## src/rtl/exotiny_console_pkg.sv

```systemverilog
// exotiny_console_pkg: register map, STATUS layout, magic sequences and TX states for the console
package exotiny_console_pkg;
  localparam logic [1:0] REG_TXDATA  = 2'd0;
  localparam logic [1:0] REG_STATUS  = 2'd1;
  localparam logic [1:0] REG_BAUDDIV = 2'd2;
  localparam int ST_FULL  = 0;
  localparam int ST_EMPTY = 1;
  localparam int ST_BUSY  = 2;
  localparam int ST_DONE  = 3;
  localparam int ST_ERR   = 4;
  localparam int ST_OVF   = 5;
  localparam int ST_LVL   = 8;
  localparam logic [31:0] SEQ_DONE = 32'h444F4E45;
  localparam logic [23:0] SEQ_ERR  = 24'h455252;
  typedef enum logic [1:0] {TX_IDLE, TX_START, TX_DATA, TX_STOP} tx_state_e;
endpackage

```

## src/rtl/exotiny_sync_fifo.sv

```systemverilog
// exotiny_sync_fifo: show-ahead synchronous FIFO; a push on a full FIFO is taken when a pop frees the slot
module exotiny_sync_fifo #(
  parameter int WIDTH = 8,
  parameter int DEPTH = 16,
  localparam int AW = $clog2(DEPTH)
) (
  input  logic             clk_i,
  input  logic             rst_in,
  input  logic             i_push,
  input  logic [WIDTH-1:0] i_data,
  input  logic             i_pop,
  output logic [WIDTH-1:0] o_data,
  output logic             o_full,
  output logic             o_empty,
  output logic [AW:0]      o_level
);
  logic [WIDTH-1:0] r_mem [DEPTH];
  logic [AW-1:0]    r_wr, r_rd;
  logic [AW:0]      r_level;
  logic             w_do_push, w_do_pop;

  assign o_full    = r_level == (AW+1)'(DEPTH);
  assign o_empty   = r_level == '0;
  assign o_level   = r_level;
  assign o_data    = r_mem[r_rd];
  assign w_do_pop  = i_pop && !o_empty;
  assign w_do_push = i_push && (!o_full || w_do_pop);

  always_ff @(posedge clk_i or negedge rst_in)
    if (!rst_in) begin
      r_wr    <= '0;
      r_rd    <= '0;
      r_level <= '0;
    end else begin
      if (w_do_push) r_wr <= r_wr + AW'(1);
      if (w_do_pop) r_rd <= r_rd + AW'(1);
      r_level <= r_level + (AW+1)'(w_do_push) - (AW+1)'(w_do_pop);
    end

  always_ff @(posedge clk_i)
    if (w_do_push) r_mem[r_wr] <= i_data;
endmodule

```

## src/rtl/exotiny_console_tx.sv

```systemverilog
// exotiny_console_tx: Wishbone console port that queues bytes for an 8N1 UART
// and flags the DONE/ERR termination strings seen in the written stream.
module exotiny_console_tx
  import exotiny_console_pkg::*;
#(
  parameter int FIFO_DEPTH = 16,
  parameter int DIV_W      = 16,
  parameter int DIV_RST    = 434
) (
  input  logic        clk_i,
  input  logic        rst_in,
  input  logic        wb_stb_i,
  input  logic        wb_we_i,
  input  logic [3:0]  wb_adr_i,
  input  logic [31:0] wb_dat_i,
  input  logic [3:0]  wb_sel_i,
  output logic [31:0] wb_dat_o,
  output logic        wb_ack_o,
  output logic        tx_o,
  output logic        done_o,
  output logic        err_o
);
  localparam int LW = $clog2(FIFO_DEPTH) + 1;

  logic             r_ack, r_done, r_err, r_ovf, r_tx, r_hist_upd;
  logic [31:0]      r_dat, r_hist;
  logic [DIV_W-1:0] r_div, r_div_lat, r_cnt;
  logic [7:0]       r_shift;
  logic [2:0]       r_bit;
  tx_state_e        r_state, w_next;
  logic             w_acc, w_wr, w_tx_wr, w_stat_wr, w_div_wr, w_set_done, w_set_err;
  logic             w_pop, w_full, w_empty, w_tick, w_tx_bit, w_busy, w_unused;
  logic [1:0]       w_reg;
  logic [7:0]       w_head;
  logic [LW-1:0]    w_level;
  logic [31:0]      w_status, w_rd;
  logic [DIV_W-1:0] w_div_in;

  assign w_reg      = wb_adr_i[3:2];
  assign w_acc      = wb_stb_i && !r_ack;
  assign w_wr       = w_acc && wb_we_i && wb_sel_i[0];
  assign w_tx_wr    = w_wr && (w_reg == REG_TXDATA);
  assign w_stat_wr  = w_wr && (w_reg == REG_STATUS);
  assign w_div_wr   = w_wr && (w_reg == REG_BAUDDIV);
  assign w_div_in   = wb_dat_i[DIV_W-1:0];
  assign w_set_done = r_hist_upd && (r_hist == SEQ_DONE);
  assign w_set_err  = r_hist_upd && (r_hist[23:0] == SEQ_ERR);
  assign w_tick     = r_cnt == DIV_W'(1);
  assign w_unused   = ^{wb_sel_i[3:1], wb_adr_i[1:0], wb_dat_i[31:8]};

  exotiny_sync_fifo #(.WIDTH(8), .DEPTH(FIFO_DEPTH)) u_fifo (
    .clk_i   (clk_i),
    .rst_in  (rst_in),
    .i_push  (w_tx_wr),
    .i_data  (wb_dat_i[7:0]),
    .i_pop   (w_pop),
    .o_data  (w_head),
    .o_full  (w_full),
    .o_empty (w_empty),
    .o_level (w_level)
  );

  always_comb begin
    w_status            = '0;
    w_status[ST_FULL]   = w_full;
    w_status[ST_EMPTY]  = w_empty;
    w_status[ST_BUSY]   = w_busy;
    w_status[ST_DONE]   = r_done;
    w_status[ST_ERR]    = r_err;
    w_status[ST_OVF]    = r_ovf;
    w_status[ST_LVL+:8] = 8'(w_level);
    w_rd = (w_reg == REG_STATUS) ? w_status : (w_reg == REG_BAUDDIV) ? 32'(r_div) : '0;
  end

  always_ff @(posedge clk_i or negedge rst_in)
    if (!rst_in) begin
      r_ack <= 1'b0;
      r_dat <= '0;
      r_div <= DIV_W'(DIV_RST);
    end else begin
      r_ack <= w_acc;
      r_dat <= (w_acc && !wb_we_i) ? w_rd : '0;
      if (w_div_wr) r_div <= (w_div_in == '0) ? DIV_W'(1) : w_div_in;
    end

  // flags are evaluated the cycle after the history shift; a set beats a same-cycle clear
  always_ff @(posedge clk_i or negedge rst_in)
    if (!rst_in) begin
      r_hist     <= '0;
      r_hist_upd <= 1'b0;
      r_done     <= 1'b0;
      r_err      <= 1'b0;
      r_ovf      <= 1'b0;
    end else begin
      r_hist_upd <= w_tx_wr;
      if (w_tx_wr) r_hist <= {r_hist[23:0], wb_dat_i[7:0]};
      r_done <= w_set_done || (r_done && !w_stat_wr);
      r_err  <= w_set_err || (r_err && !w_stat_wr);
      r_ovf  <= (w_tx_wr && w_full && !w_pop) || (r_ovf && !w_stat_wr);
    end

  always_ff @(posedge clk_i or negedge rst_in)
    if (!rst_in) r_state <= TX_IDLE;
    else r_state <= w_next;

  always_comb begin
    w_next = r_state;
    case (r_state)
      TX_IDLE:  w_next = w_empty ? TX_IDLE : TX_START;
      TX_START: w_next = w_tick ? TX_DATA : TX_START;
      TX_DATA:  w_next = (w_tick && r_bit == 3'd7) ? TX_STOP : TX_DATA;
      default:  w_next = w_tick ? TX_IDLE : TX_STOP;
    endcase
  end

  always_comb begin
    w_pop    = (r_state == TX_IDLE) && !w_empty;
    w_busy   = r_state != TX_IDLE;
    w_tx_bit = (r_state == TX_START) ? 1'b0 : (r_state == TX_DATA) ? r_shift[0] : 1'b1;
  end

  // divisor is latched per frame so a mid-frame BAUDDIV write only affects the next frame
  always_ff @(posedge clk_i or negedge rst_in)
    if (!rst_in) begin
      r_tx      <= 1'b1;
      r_cnt     <= '0;
      r_div_lat <= '0;
      r_shift   <= '0;
      r_bit     <= '0;
    end else begin
      r_tx <= w_tx_bit;
      if (w_pop) begin
        r_shift   <= w_head;
        r_cnt     <= r_div;
        r_div_lat <= r_div;
        r_bit     <= '0;
      end else if (w_busy) begin
        r_cnt <= w_tick ? r_div_lat : r_cnt - DIV_W'(1);
        if (w_tick && r_state == TX_DATA) begin
          r_shift <= r_shift >> 1;
          r_bit   <= r_bit + 3'd1;
        end
      end
    end

  assign wb_ack_o = r_ack;
  assign wb_dat_o = r_dat;
  assign tx_o     = r_tx;
  assign done_o   = r_done;
  assign err_o    = r_err;
endmodule
```

## config.mk

```make
export PLATFORM = ihp-sg13g2
export DESIGN_NAME = exotiny_console_tx
export DESIGN_NICKNAME = d
export VERILOG_FILES = /design/src/rtl/exotiny_console_pkg.sv /design/src/rtl/exotiny_sync_fifo.sv /design/src/rtl/exotiny_console_tx.sv
export SDC_FILE = /design/constraint.sdc
export NUM_CORES = 1
export LEC_CHECK = 0
export ABC_AREA = 1
export BUFFER_PORTS_ARGS = -buffer_cell sg13g2_buf_2
export CAP_MARGIN = 20
export CORE_ASPECT_RATIO = 0.6
export CORE_MARGIN = 22
export CORE_UTILIZATION = 35
export DETAILED_ROUTE_END_ITERATION = 10
export HOLD_SLACK_MARGIN = 0.06
export SLEW_MARGIN = 20
export SYNTH_ARGS = -nofsm -noshare
export SYNTH_HDL_FRONTEND = slang
export SYNTH_SLANG_ARGS = --single-unit
```

## constraint.sdc

```tcl
create_clock -name clk_i -period 1.7 [get_ports clk_i]
set_input_delay 0.255 -clock clk_i [delete_from_list [all_inputs] [get_ports clk_i]]
set_output_delay 0.255 -clock clk_i [all_outputs]
set_load 0.005 [all_outputs]
```

## ihp-sg13g2_excerpts/config.mk

```make
# From ihp-sg13g2/config.mk (excerpt)
# The design's config.mk overrides what is set with ?=.
export DONT_USE_CELLS += \
sg13g2_lgcp_1 \
sg13g2_sighold \
sg13g2_slgcp_1 \
sg13g2_dfrbp_2
export IO_PLACER_V ?= Metal2
export IO_PLACER_H ?= Metal3
export MIN_ROUTING_LAYER    ?= Metal2
export MAX_ROUTING_LAYER    ?= Metal5
```

## ihp-sg13g2_excerpts/tech.lef

```lef
# From ihp-sg13g2/lef/sg13g2_tech.lef (excerpt)
LAYER Metal1
  TYPE ROUTING ;
  DIRECTION HORIZONTAL ;
  PITCH 0.42 ;
  WIDTH 0.16 ;
END Metal1
LAYER Metal2
  TYPE ROUTING ;
  DIRECTION VERTICAL ;
  PITCH 0.48 ;
  WIDTH 0.20 ;
END Metal2
LAYER Metal3
  TYPE ROUTING ;
  DIRECTION HORIZONTAL ;
  PITCH 0.42 ;
  WIDTH 0.20 ;
END Metal3
LAYER Metal4
  TYPE ROUTING ;
  DIRECTION VERTICAL ;
  PITCH 0.48 ;
  WIDTH 0.20 ;
END Metal4
LAYER Metal5
  TYPE ROUTING ;
  DIRECTION HORIZONTAL ;
  PITCH 0.42 ;
  WIDTH 0.20 ;
END Metal5
# From ihp-sg13g2/lef/sg13g2_stdcell.lef (excerpt)
SITE CoreSite
  CLASS CORE ;
  SIZE 0.48 BY 3.78 ;
END CoreSite
```

## ihp-sg13g2_excerpts/setRC.tcl

```tcl
# From ihp-sg13g2/setRC.tcl (excerpt)
# Resistance in kohm and capacitance in pF, per um of wire. Final timing uses extracted values instead.
set_layer_rc -layer Metal2 -resistance 2.53519E-03 -capacitance 1.69121E-04
set_layer_rc -layer Metal3 -resistance 1.54329E-03 -capacitance 1.82832E-04
set_layer_rc -layer Metal4 -resistance 6.31424E-04 -capacitance 1.66454E-04
set_layer_rc -layer Metal5 -resistance 6.84051E-04 -capacitance 8.57431E-05
set_wire_rc -signal -resistance 2.07259E-03 -capacitance 1.73072E-04
set_wire_rc -clock -resistance 2.48603E-03 -capacitance 1.44812E-04
```

## ihp-sg13g2_excerpts/cells.lib

```liberty
/* Excerpt of the cell library that the flow read, with its values unchanged. Cells: for some kinds
   of gate, the type with the most instances after synthesis of the first run. It also covers part
   of the worst setup path after layout of the first run. Delay tables are given for some arcs of
   that path, cut to the rows and columns near its slews and loads. Where several tables fit an
   arc's edges, the slowest sets its delay; tables that set no delay on this path are left out.
   Further tables are examples, with their first few index points only. Everything else is left out.
   */
/* ihp-sg13g2/lib/sg13g2_stdcell_typ_1p20V_25C.lib */
library (sg13g2_stdcell_typ_1p20V_25C) {
  delay_model : table_lookup;
  capacitive_load_unit (1,pf);
  leakage_power_unit : "1pW";
  time_unit : "1ns";
  voltage_unit : "1V";
  nom_temperature : 25;
  nom_voltage : 1.2;
  operating_conditions (sg13g2_stdcell_typ_1p20V_25C) {
    process : 1;
    temperature : 25;
    voltage : 1.2;
  }
  lu_table_template (TIMING_DELAY_7x7ds1) {
    variable_1 : input_net_transition;
    variable_2 : total_output_net_capacitance;
  }
  power_lut_template (passive_POWER_7x1ds1) {
    variable_1 : input_transition_time;
  }
  cell (sg13g2_a21o_1) {
    area : 12.7008;
    pin (X) {
      direction : "output";
      function : "((A1*A2)+B1)";
      max_capacitance : 0.3;
      timing () {
        related_pin : "A1";
        timing_sense : positive_unate;
        timing_type : combinational;
        when : "!B1";
        cell_rise (TIMING_DELAY_7x7ds1) {
          index_1 ("0.0186, 0.0966, 0.174");
          index_2 ("0.001, 0.0234, 0.039");
          values ( \
            "0.0807687, 0.15146, 0.195473", \
            "0.116643, 0.187459, 0.231451", \
            "0.142067, 0.214006, 0.258032" \
          );
        }
      }
    }
    pin (A1) {
      direction : "input";
      capacitance : 0.00271758;
    }
    pin (A2) {
      direction : "input";
      capacitance : 0.00280734;
    }
    pin (B1) {
      direction : "input";
      capacitance : 0.00263163;
    }
  }
  cell (sg13g2_buf_1) {
    area : 7.2576;
    pin (X) {
      direction : "output";
      function : "A";
      max_capacitance : 0.3;
      timing () {
        related_pin : "A";
        timing_sense : positive_unate;
        timing_type : combinational;
        cell_rise (TIMING_DELAY_7x7ds1) {
          index_1 ("0.0186, 0.0966");
          index_2 ("0.039, 0.0648");
          values ( \
            "0.158891, 0.230819", \
            "0.192875, 0.26469" \
          );
        }
      }
    }
    pin (A) {
      direction : "input";
      capacitance : 0.00226339;
    }
  }
  cell (sg13g2_buf_2) {
    area : 9.072;
    pin (X) {
      direction : "output";
      function : "A";
      max_capacitance : 0.6;
      timing () {
        related_pin : "A";
        timing_sense : positive_unate;
        timing_type : combinational;
        cell_rise (TIMING_DELAY_7x7ds1) {
          index_1 ("0.174, 0.3294, 0.6408");
          index_2 ("0.001, 0.0468");
          values ( \
            "0.117733, 0.190429", \
            "0.152792, 0.229717", \
            "0.200937, 0.287749" \
          );
        }
      }
    }
    pin (A) {
      direction : "input";
      capacitance : 0.00261926;
    }
  }
  cell (sg13g2_dfrbpq_1) {
    area : 48.9888;
    cell_leakage_power : 510.516;
    pin (Q) {
      direction : "output";
      function : "IQ";
      max_capacitance : 0.3;
      timing () {
        related_pin : "CLK";
        timing_sense : non_unate;
        timing_type : rising_edge;
        cell_rise (TIMING_DELAY_7x7ds1) {
          index_1 ("0.0186, 0.0966");
          index_2 ("0.039, 0.0648");
          values ( \
            "0.264872, 0.336742", \
            "0.303134, 0.374646" \
          );
        }
      }
    }
    pin (CLK) {
      direction : "input";
      capacitance : 0.00276968;
      internal_power () {
        rise_power (passive_POWER_7x1ds1) {
          index_1 ("0.0186, 0.0966, 0.174");
          values ( \
            "0.0110468, 0.0106605, 0.0106869" \
          );
        }
      }
    }
    pin (D) {
      direction : "input";
      capacitance : 0.00141962;
    }
    pin (RESET_B) {
      direction : "input";
      capacitance : 0.00508666;
    }
    ff (IQ,IQN) {
      clear : "RESET_B'";
      clocked_on : "CLK";
      next_state : "D";
    }
  }
  cell (sg13g2_inv_1) {
    area : 5.4432;
    cell_leakage_power : 63.0032;
    pin (Y) {
      direction : "output";
      function : "!(A)";
      max_capacitance : 0.3;
    }
    pin (A) {
      direction : "input";
      capacitance : 0.00286745;
    }
  }
  cell (sg13g2_nand2_1) {
    area : 7.2576;
    cell_leakage_power : 81.2456;
    pin (Y) {
      direction : "output";
      function : "!(A*B)";
      max_capacitance : 0.3;
    }
    pin (A) {
      direction : "input";
      capacitance : 0.00288593;
    }
    pin (B) {
      direction : "input";
      capacitance : 0.00297812;
    }
  }
  cell (sg13g2_nand2b_1) {
    area : 9.072;
    pin (Y) {
      direction : "output";
      function : "!(!A_N*B)";
      max_capacitance : 0.3;
      timing () {
        related_pin : "B";
        timing_sense : negative_unate;
        timing_type : combinational;
        cell_fall (TIMING_DELAY_7x7ds1) {
          index_1 ("0.0966, 0.174, 0.3294");
          index_2 ("0.001, 0.0234");
          values ( \
            "0.0611691, 0.167966", \
            "0.0754259, 0.198831", \
            "0.0940075, 0.24977" \
          );
        }
      }
    }
    pin (A_N) {
      direction : "input";
      capacitance : 0.00224218;
    }
    pin (B) {
      direction : "input";
      capacitance : 0.00302537;
    }
  }
  cell (sg13g2_nand3_1) {
    area : 9.072;
    pin (Y) {
      direction : "output";
      function : "!(A*B*C)";
      max_capacitance : 0.3;
      timing () {
        related_pin : "A";
        timing_sense : negative_unate;
        timing_type : combinational;
        cell_fall (TIMING_DELAY_7x7ds1) {
          index_1 ("0.0186, 0.0966");
          index_2 ("0.001, 0.0234");
          values ( \
            "0.0439296, 0.180243", \
            "0.0694206, 0.217081" \
          );
        }
      }
      timing () {
        related_pin : "B";
        timing_sense : negative_unate;
        timing_type : combinational;
        cell_rise (TIMING_DELAY_7x7ds1) {
          index_1 ("0.0186, 0.0966, 0.174");
          index_2 ("0.001, 0.0234, 0.039");
          values ( \
            "0.0295372, 0.0930953, 0.136422", \
            "0.057047, 0.136423, 0.18092", \
            "0.0721303, 0.171405, 0.220565" \
          );
        }
      }
    }
    pin (A) {
      direction : "input";
      capacitance : 0.00287977;
    }
    pin (B) {
      direction : "input";
      capacitance : 0.00300949;
    }
    pin (C) {
      direction : "input";
      capacitance : 0.00297917;
    }
  }
  cell (sg13g2_o21ai_1) {
    area : 9.072;
    cell_leakage_power : 126.64;
    pin (Y) {
      direction : "output";
      function : "!((A1+A2)*B1)";
      max_capacitance : 0.3;
    }
    pin (A1) {
      direction : "input";
      capacitance : 0.00337155;
    }
    pin (A2) {
      direction : "input";
      capacitance : 0.0033406;
    }
    pin (B1) {
      direction : "input";
      capacitance : 0.00320963;
    }
  }
}
```

Use of the excerpt's cells after synthesis of the first run

Cells by type:

| cell             | number | total area (um^2) |
|---|---|---|
| dfrbpq_1         | 256    | 12541.1 |
| nand2_1          | 252    | 1828.9 |
| o21ai_1          | 201    | 1823.5 |
| nand3_1          | 106    | 961.6 |
| inv_1            | 92     | 500.8 |
| nand2b_1         | 67     | 607.8 |
| buf_1            | 67     | 486.3 |
| buf_2            | 14     | 127.0 |
| a21o_1           | 9      | 114.3 |
| other types (21) | 262    | 2657.0 |
| total            | 1326   | 21648.3 |

Slew, load and delay along the final worst setup path of the first run

Loads are pin plus wire capacitance. Wire resistance can move a delay away from a plain table lookup.

Kind: reg2reg
Clock arrival at the launching flip-flop: 0.2559 ns

Arcs:

| cell     | pins     | edge in and out | input wire delay (ns) | input slew (ns) | load (pF) | cell delay (ns) |
|---|---|---|---|---|---|---|
| dfrbpq_1 | CLK -> Q | rise -> rise    | 0.0000                | 0.0234          | 0.0476    | 0.2898 |
| buf_2    | A -> X   | rise -> rise    | 0.0028                | 0.1979          | 0.0392    | 0.1839 |
| buf_1    | A -> X   | rise -> rise    | 0.0007                | 0.0916          | 0.0475    | 0.2135 |
| nand2b_1 | B -> Y   | rise -> fall    | 0.0012                | 0.1981          | 0.0044    | 0.0977 |
| nand3_1  | B -> Y   | fall -> rise    | 0.0000                | 0.0584          | 0.0186    | 0.0997 |
| nand3_1  | A -> Y   | rise -> fall    | 0.0004                | 0.0941          | 0.0142    | 0.1550 |
| nand3_1  | B -> Y   | fall -> rise    | 0.0003                | 0.1425          | 0.0200    | 0.1432 |
| a21o_1   | A1 -> X  | rise -> rise    | 0.0006                | 0.1181          | 0.0137    | 0.1640 |
| nand3_1  | A -> Y   | rise -> fall    | 0.0003                | 0.0692          | 0.0038    | 0.0784 |

Arrival: 1.6874 ns
Required time: 1.8299 ns
Path slack: 0.1424 ns

==> results of run 1 <==
-- per-layer routing --
layer   vias up  share of wire  wire, µm
Metal4       15          0.013       565
Metal3      118           0.54     23700
Metal5        -         0.0027       116
Metal1     5035              -         -
Metal2     4343           0.44     19300
-- power by group through the flow --
stage / logic (mW) / registers (mW) / clock network (mW)
global route: 1.04 / 9.10 / 5.60
CTS: 0.912 / 9.06 / 5.38
floorplan: 0.661 / 9.01 / 0
detailed placement: 0.904 / 9.12 / 0
finish: 0.926 / 9.06 / 5.31
global placement: 0.871 / 9.11 / 0
-- placed cells by master, fill, tap and decap left out --
cell type	synthesis	final
dfrbpq_1	256	256
nand2_1	252	252
o21ai_1	201	201
buf_1	67	129
tiehi	1	128
nand3_1	106	106
inv_1	92	92
buf_2	14	68
nand2b_1	67	67
a21oi_1	60	60
nor2_1	59	59
buf_16	0	41
a22oi_1	30	30
nor3_1	18	17
tielo	1	16
nand2_2	11	11
nand4_1	11	11
xnor2_1	10	10
nor2b_1	9	9
a21o_1	9	9
nor4_1	8	8
mux2_1	8	8
nand3b_1	5	5
buf_4	15	5
buf_8	0	5
nor3_2	3	4
nor2_2	4	4
xor2_1	3	3
inv_2	2	2
and2_1	2	2
inv_4	1	1
nor4_2	1	1
-- cell families (layout without fill, tap and decap cells) --
family | Yosys count | count (layout)
simple gates | 556 | 556
compound gates | 300 | 300
flops | 256 | 256
buf+inv | 191 | 343
xor+xnor | 13 | 13
mux | 8 | 8
other cells | 2 | 144
-- registers in the layout, summed over array words and instances, names as in the netlist, 5 cells and up --
register        flops
r_cnt              16
r_div              16
r_div_lat          16
r_hist             32
r_shift             8
u_fifo.o_level      5
u_fifo.r_mem      128
wb_dat_o           16
-- layout make-up --
| cell class | count | area (µm²) | share of cell area |
|---|---|---|---|
| Inverter | 95 | 526 | 0.0207 |
| Timing Repair Buffer | 207 | 1740 | 0.0685 |
| Multi-Input combinational cell | 877 | 7740 | 0.304 |
| Tie cell | 144 | 1050 | 0.0410 |
| Clock buffer | 41 | 1860 | 0.0730 |
| Sequential cell | 256 | 12500 | 0.493 |
-- path summary, 6_finish.rpt --
path                                                  from                     end  slack [ps]  cells past startpoint
worst max-delay path            u_fifo.r_rd[0]$_DFFE_PN0P_  r_shift[2]$_DFFE_PN0P_         140                      8
worst min-delay path                           wb_dat_i[8]    r_div[8]$_DFFE_PN1P_         160                      2
worst max register to register  u_fifo.r_rd[0]$_DFFE_PN0P_  r_shift[2]$_DFFE_PN0P_         140                      8
worst min register to register      r_shift[0]$_DFFE_PN0P_          tx_o$_DFF_PN1_         280                      1
max in group asynchronous                           rst_in   r_cnt[15]$_DFFE_PN0P_         900                      3
min in group asynchronous                           rst_in  r_hist[21]$_DFFE_PN0P_         390                      2
-- through the flow --
step | hold slack [ps] | util | setup slack [ps] | cell area, µm²
6_report | 162 | 0.420 | 142 | 25500
5_1_grt | 127 | 0.420 | 15.2 | 25500
4_1_cts | 119 | 0.420 | 88.5 | 25500
2_1_floorplan | 250 | - | 338 | 22700
3_3_place_gp | 268 | 0.389 | 102 | 23600
3_5_place_dp | 266 | 0.389 | 76.3 | 23600
==> reports/summary.md, run 1 <==
The run finished with clean final reports. The proportion of power drawn by the clock network is 0.347, and the sum of buffers and inverters on the critical path is 2. In the final design database the tool counted 1666 nets. The run gives 9511 as the total vias in the final route. The global-route Metal2 utilization was 0.129. The combinational share of power was 0.061; the row count was 50. On the critical path the largest part of the delay comes from simple AND/OR/NAND/NOR gates.

The first global-routing pass estimated 67.3 mm of wire. The tree built by TritonCTS fans out to 256 sinks. The mapped netlist covers 0.0216 mm². The die covers 0.0864 mm². Once placement completed, the tool counted placed cells totaling 1579. The measured slew at the worst slew-check pin works out to 280 ps. TritonCTS built the clock tree. The tools report the kind of start point of the critical path as a flip-flop.

For this design the total switching power over the nets is 2.63 mW. The largest buffer count on any clock path came out at 3. The share of the clock period used by the worst path after layout works out to 0.916.

The number of storage elements in the synthesis netlist works out to 256. Clock latency on the worst-skew pair, taken at its later pin, is 260 ps. Once the clock tree was built, the setup fixing pass inserted 0 buffers. The first TritonRoute pass finished after 4 iterations. The worst setup path is captured at a flip-flop. Counting instances in the post-synthesis netlist gives the leading cell types as dfrbpq_1, nand2_1, o21ai_1, nand3_1, inv_1. Setup repair after global routing left no endpoint under its margin.

The number of synthesis warnings came out at 1. The global-route track usage on Metal4 was 0.000251; the simple-gate portion of the synthesized area was 0.212. The die is 365 µm wide. In the routed layout, each cell is associated on average with a via count of 5.87. Counting distinct cell types in the post-synthesis netlist gives 30.

The switching part of the total power works out to 0.172. The run gives 0.0662 as the global-route usage over all layers. Ranked by total cell area, the synthesized netlist is headed by dfrbpq_1, nand2_1, o21ai_1, nand3_1, nand2b_1. The run gives 0 as the final setup violation count. The run gives 0 as the number of max-slew violations in the final report.

The sequential area share after synthesis came out at 0.579. Traced cell by cell, the critical path runs through buf_2 > buf_1 > nand2b_1 > nand3_1 > nand3_1 > nand3_1 > a21o_1 > nand3_1. The die height came out at 237 µm. The total routed wirelength came out at 43.7 mm. Detailed placement ended at an HPWL of 33.7 mm. The most used flip-flop cell after synthesis is dfrbpq_1. Along the worst path, the maximum fanout reaches 8. Fill cell instance count of the final layout: 3677. Most numerous cell on the critical path: nand3_1.

At the worst endpoint, the arrival time is 1690 ps. The count of nets left with antenna violations once routing finished came out at 0. The number of remaining DRC errors is 0, and the share of the synthesized netlist area taken by xor and xnor gates is 0.00872.

The tools report the data required time of the critical path as 1830 ps. Summed over all failing endpoints, the final setup total negative slack is 0 ps. The clock transition at the registers of the reported paths was 20 ps. In this run the worst hold path is classified as in -> reg. For this design, the slowest cell found on the critical path is dfrbpq_1. The internal portion of the total power is 12.7 mW. The count of H-tree levels built during CTS was 3; the time the final worst path needs with I/O delays and setup was 1560 ps. 80 I/O pins were placed. The tools report the number of global-route vias before repair as 10121.

After clock tree synthesis, the flow added hold-fix buffers numbering 0. The run gives 0.0606 mm² as the area of the placeable core. The portion of synthesized cell area occupied by the leading cell type was 0.579; the total of buffers placed on input and output ports was 42.

The static leakage is 2330 nW. For this run the aggregate overflow at the end of global routing stands at 0. The run gives 0 as the number of failing hold endpoints at the final stage. Peak-usage layer in the global routing report: Metal3. In this run the power density over the cells is 601 mW/mm². The synthesized area divided by synthesized cell count came out at 16.3 µm². The synthesis-to-finish area growth is 17.6%, and the largest incremental delay on the critical path is 290 ps.

After synthesis, the largest family of logic cells by area is simple AND/OR/NAND/NOR gates. The layout cell share with drive strength beyond 1 was 0.0877. CTS placed an instance of buf_16 at the clock tree root. The worst slew margin relative to its limit was 0.888; the synthesized instance count was 1326. Multiplexer area fraction after synthesis: 0.00671. Class of the most critical setup path: reg -> reg. The number of antenna violations at the first check in global routing came out at 0. Of all cell types, the one taking the most synthesized area is dfrbpq_1. The congestion estimate from routability-driven global placement came to 0.483.

The run gives 41 as the total clock buffers created by CTS. The global-route Metal3 utilization is 0.134. The effective utilization at floorplan was 0.357; the number of tap cells added at floorplan was 0. The number of gates resized after CTS came out at 0. Between clock sinks in the finished design, the worst skew comes to 4.89 ps. After detailed routing, the average wire length per cell comes to 27.0 µm. The worst-case IR drop observed on VDD is 7580 µV.

Static timing analysis puts the maximum clock frequency at 642 MHz. Most used standard cell by instance count after synthesis: dfrbpq_1. The diode insertion count for antenna repair is 0, and the DRC violation total after the first TritonRoute iteration is 316. The register share of total power was 0.592.

The number of max-fanout violations in the final report was 0; the pin count of the biggest net entering global routing was 9. After layout, the design draws a total of 15.3 mW. The post-route non-filler standard cell count was 1620; the number of max-capacitance violations reported was 0. The fraction of the mapped netlist area in compound gates is 0.130.
(Power assumes the default switching activity.)
==> inputs of run 2 (changes only) <==
Settings changed: ABC_AREA 1 to 0.
==> reports/summary.md, run 2 <==
The tool flagged a number of max-cap violations equal to 0. Setup repair after global routing left no endpoint under its margin. In this run the worst path has a maximum fanout of 8. The effective utilization at floorplan came out at 0.357. For the number of max-fanout violations in the final report, the log shows 0. The class of the tightest hold or removal check was in -> reg. Post-CTS timing repair inserted 0 buffers for setup. The register with the most flip-flops in the final layout is u_fifo.r_mem.

Once layout is complete, the cells apart from fillers number 1170. The number of failing hold endpoints at the final stage was 0. The most common cell in the synthesized netlist is dfrbpq_1. The data arrival time of the critical path came out at 1680 ps. The number of remaining DRC errors is 0, and the synthesized area divided by synthesized cell count is 23.4 µm². The logs give 155 ps for the worst-case setup margin in the final layout and 0.581 for the sequential area share after synthesis. The die is 365 µm wide. After the first detailed-routing iteration, the DRC count stood at 303. The largest individual stage delay along the critical path comes from the cell nor3_2.

The commonest non-fill, non-tap cell in the layout was dfrbpq_1. In the final routing, the length of wire on Metal2 measures 16.9 mm. The logs give 0.466 for the final estimated routing congestion in global placement and 0.080 for the combinational share of power. The vias per cell works out to 6.31. For the die footprint, the log shows 0.0862 mm². The worst-case vdd ir drop was 5840 µV. The run gives 22.8 mm as the wire length on Metal3. By area the synthesized netlist is led by dfrbpq_1, mux2_1, mux4_1, buf_1, nor2_1. The data required time of the critical path came out at 1840 ps.

For this design the total switching power over the nets is 2.83 mW. The count of H-tree levels built during CTS was 3. The most numerous cell on the critical path was nand4_1. The worst setup path is captured at a flip-flop.

The portion of synthesized cell area occupied by the leading cell type came out at 0.581. The register with the most flip-flops in the layout has 128 of them. For the pin count of the biggest net entering global routing, the log shows 9.

The logs give 1 for the number of synthesis warnings and 7382 for the total vias in the final route. The number of distinct library cell variants in the gate-level netlist after synthesis is 36, and the proportion of power drawn by the clock network is 0.330. By count the netlist is led by dfrbpq_1, mux2_1, buf_1, nor2_1, mux4_1. The routed design has 40.1 mm of wire. The row count is 50, and the number of global-route vias before repair is 8188. The clock reaches the later pin of the worst-skew pair after 260 ps.

Number of tap cells added at floorplan: 0. 80 I/O pins were placed. The run gives -8.33 ps as the worst-case setup slack after placement. Among all flip-flop cells after synthesis, the most frequent one is dfrbpq_1.

The TritonCTS sink count was 256. The critical path is of the reg -> reg type. Compared with the post-synthesis result, the final layout area differs by 15.8%.

The wire-length estimate of the detail-placed layout is 30.8 mm. On the final layout, the worst clock skew is 5.94 ps. The logs give 0.0620 for the global-route usage over all layers and 0 for the overall overflow remaining after global route. Number of storage elements in the synthesis netlist: 256. The run finished with clean final reports. The first global-routing pass estimated 61.0 mm of wire. The die is 236 µm tall.

The sum of buffers and inverters on the critical path is 2, and the timing-limited maximum frequency is 647 MHz. The number of max-slew violations in the final report was 0; the layout cell share with drive strength beyond 1 was 0.104. The time the final worst path needs with I/O delays and setup works out to 1550 ps. No sink is reached through more buffers than the 3 on the longest clock path. The post-layout net count is 1216. The kind of start point of the critical path was a flip-flop. For this design the ratio of total power to cell area is 643 mW/mm². On the critical path the largest part of the delay comes from simple AND/OR/NAND/NOR gates. The switching part of the total power is 0.176, and the area of the mapped netlist is 0.0216 mm². The share of the clock period used by the worst path after layout is 0.909, and the number of gates resized after CTS is 0. In this run the clock root is driven by a buf_16. Dividing the detail-routed wire length by the instance count gives 34.3 µm. The run gives 0 as the count of hold buffers inserted by post-cts repair. The cell count after placement is 1129. For the register share of total power, the log shows 0.590. Worst slew margin relative to its limit: 0.838. The final setup violation count was 0; the total clock buffers created by CTS was 41. The measured slew at the worst slew-check pin was 406 ps. The analysis attributes to cell leakage a power of 2390 nW. Synthesis produced a netlist whose cell count is 922. Number of antenna violations at the first check in global routing: 0.

On the worst path, the slowest cell contributes a delay of 260 ps. The clock transition at the registers of the reported paths was 20 ps; the number of nets still failing antenna checks after routing was 0. In the layout the commonest cells are dfrbpq_1, mux2_1, tiehi, buf_1, buf_2. In the final layout, the registers with the most flip-flops are u_fifo.r_mem: 128 flops, r_hist: 32 flops. The critical path goes through nor2b_2 > nand4_1 > buf_1 > nor3_2 > nand4_1 > buf_2 > mux2_1.

The first-pass iteration count of the detailed router is 4, and the diode insertion count for antenna repair is 0. TritonCTS built the clock tree. The core region is 0.0605 mm². dfrbpq_1 takes more of the synthesized area than any other cell. The run gives 13.3 mW as the internal power contribution. In this run the tool buffered the top-level ports with 42 buffer cells.

The run gives 480 µm as the total Metal4 wirelength after detailed routing.
## run 2: per-stage QoR
| stage | total power, mW | setup TNS, ps | cell area (µm²) | hold slack (ps) | utilization |
|---|---|---|---|---|---|
| 2_1_floorplan | 10.4 | 0 | 22600 | 254 | - |
| 3_3_place_gp | 10.8 | 0 | 23200 | 276 | 0.383 |
| 3_5_place_dp | 10.8 | -53.6 | 23200 | 280 | 0.383 |
| 4_1_cts | 16.1 | 0 | 25000 | 125 | 0.413 |
| 5_1_grt | 16.6 | 0 | 25000 | 141 | 0.413 |
| 6_report | 16.1 | 0 | 25000 | 158 | 0.413 |
## run 2: power by group through the flow
stage	Combinational (mW)	Sequential [mW]	Clock [mW]
2_1_floorplan	1.05	9.35	0
3_3_place_gp	1.24	9.55	0
3_5_place_dp	1.26	9.56	0
4_1_cts	1.27	9.50	5.36
5_1_grt	1.41	9.57	5.59
6_report	1.28	9.50	5.31
## run 2: final timing paths
kind / start / endpoint / slack, ps / depth (start not counted)
hold reg to reg: r_div_lat[5]$_DFFE_PN0P_ / r_div_lat[5]$_DFFE_PN0P_ / 290 / 2
max in group asynchronous: rst_in / r_shift[0]$_DFFE_PN0P_ / 870 / 3
hold / removal: wb_dat_i[8] / r_div[8]$_DFFE_PN1P_ / 160 / 2
min in group asynchronous: rst_in / r_div[5]$_DFFE_PN1P_ / 280 / 1
setup / recovery: wb_ack_o$_DFF_PN0_ / u_fifo.r_mem[12][0]$_DFFE_PP_ / 150 / 7
setup reg to reg: wb_ack_o$_DFF_PN0_ / u_fifo.r_mem[12][0]$_DFFE_PP_ / 150 / 7
## run 2: area by class of cell
cell class | instances | area [µm²]
fillers | 3491 | 35500
repair buffers | 167 | 1470
flip-flops and latches | 256 | 12500
multi-input cells | 537 | 7950
clock buffers | 41 | 1860
tie cells | 144 | 1050
inverters | 25 | 138
## run 2: metal layers
layer,share of wire,vias up,track usage
Metal5,0,-,0
Metal4,0.012,0,0
Metal3,0.57,84,0.128
Metal2,0.42,3428,0.118
Metal1,-,3870,-
## run 2: logic make-up after synthesis
group,share of synthesized area
flops,0.581
mux,0.229
simple gates,0.0905
buf+inv,0.0502
compound gates,0.0399
xor+xnor,0.00941
other cells,0.000672
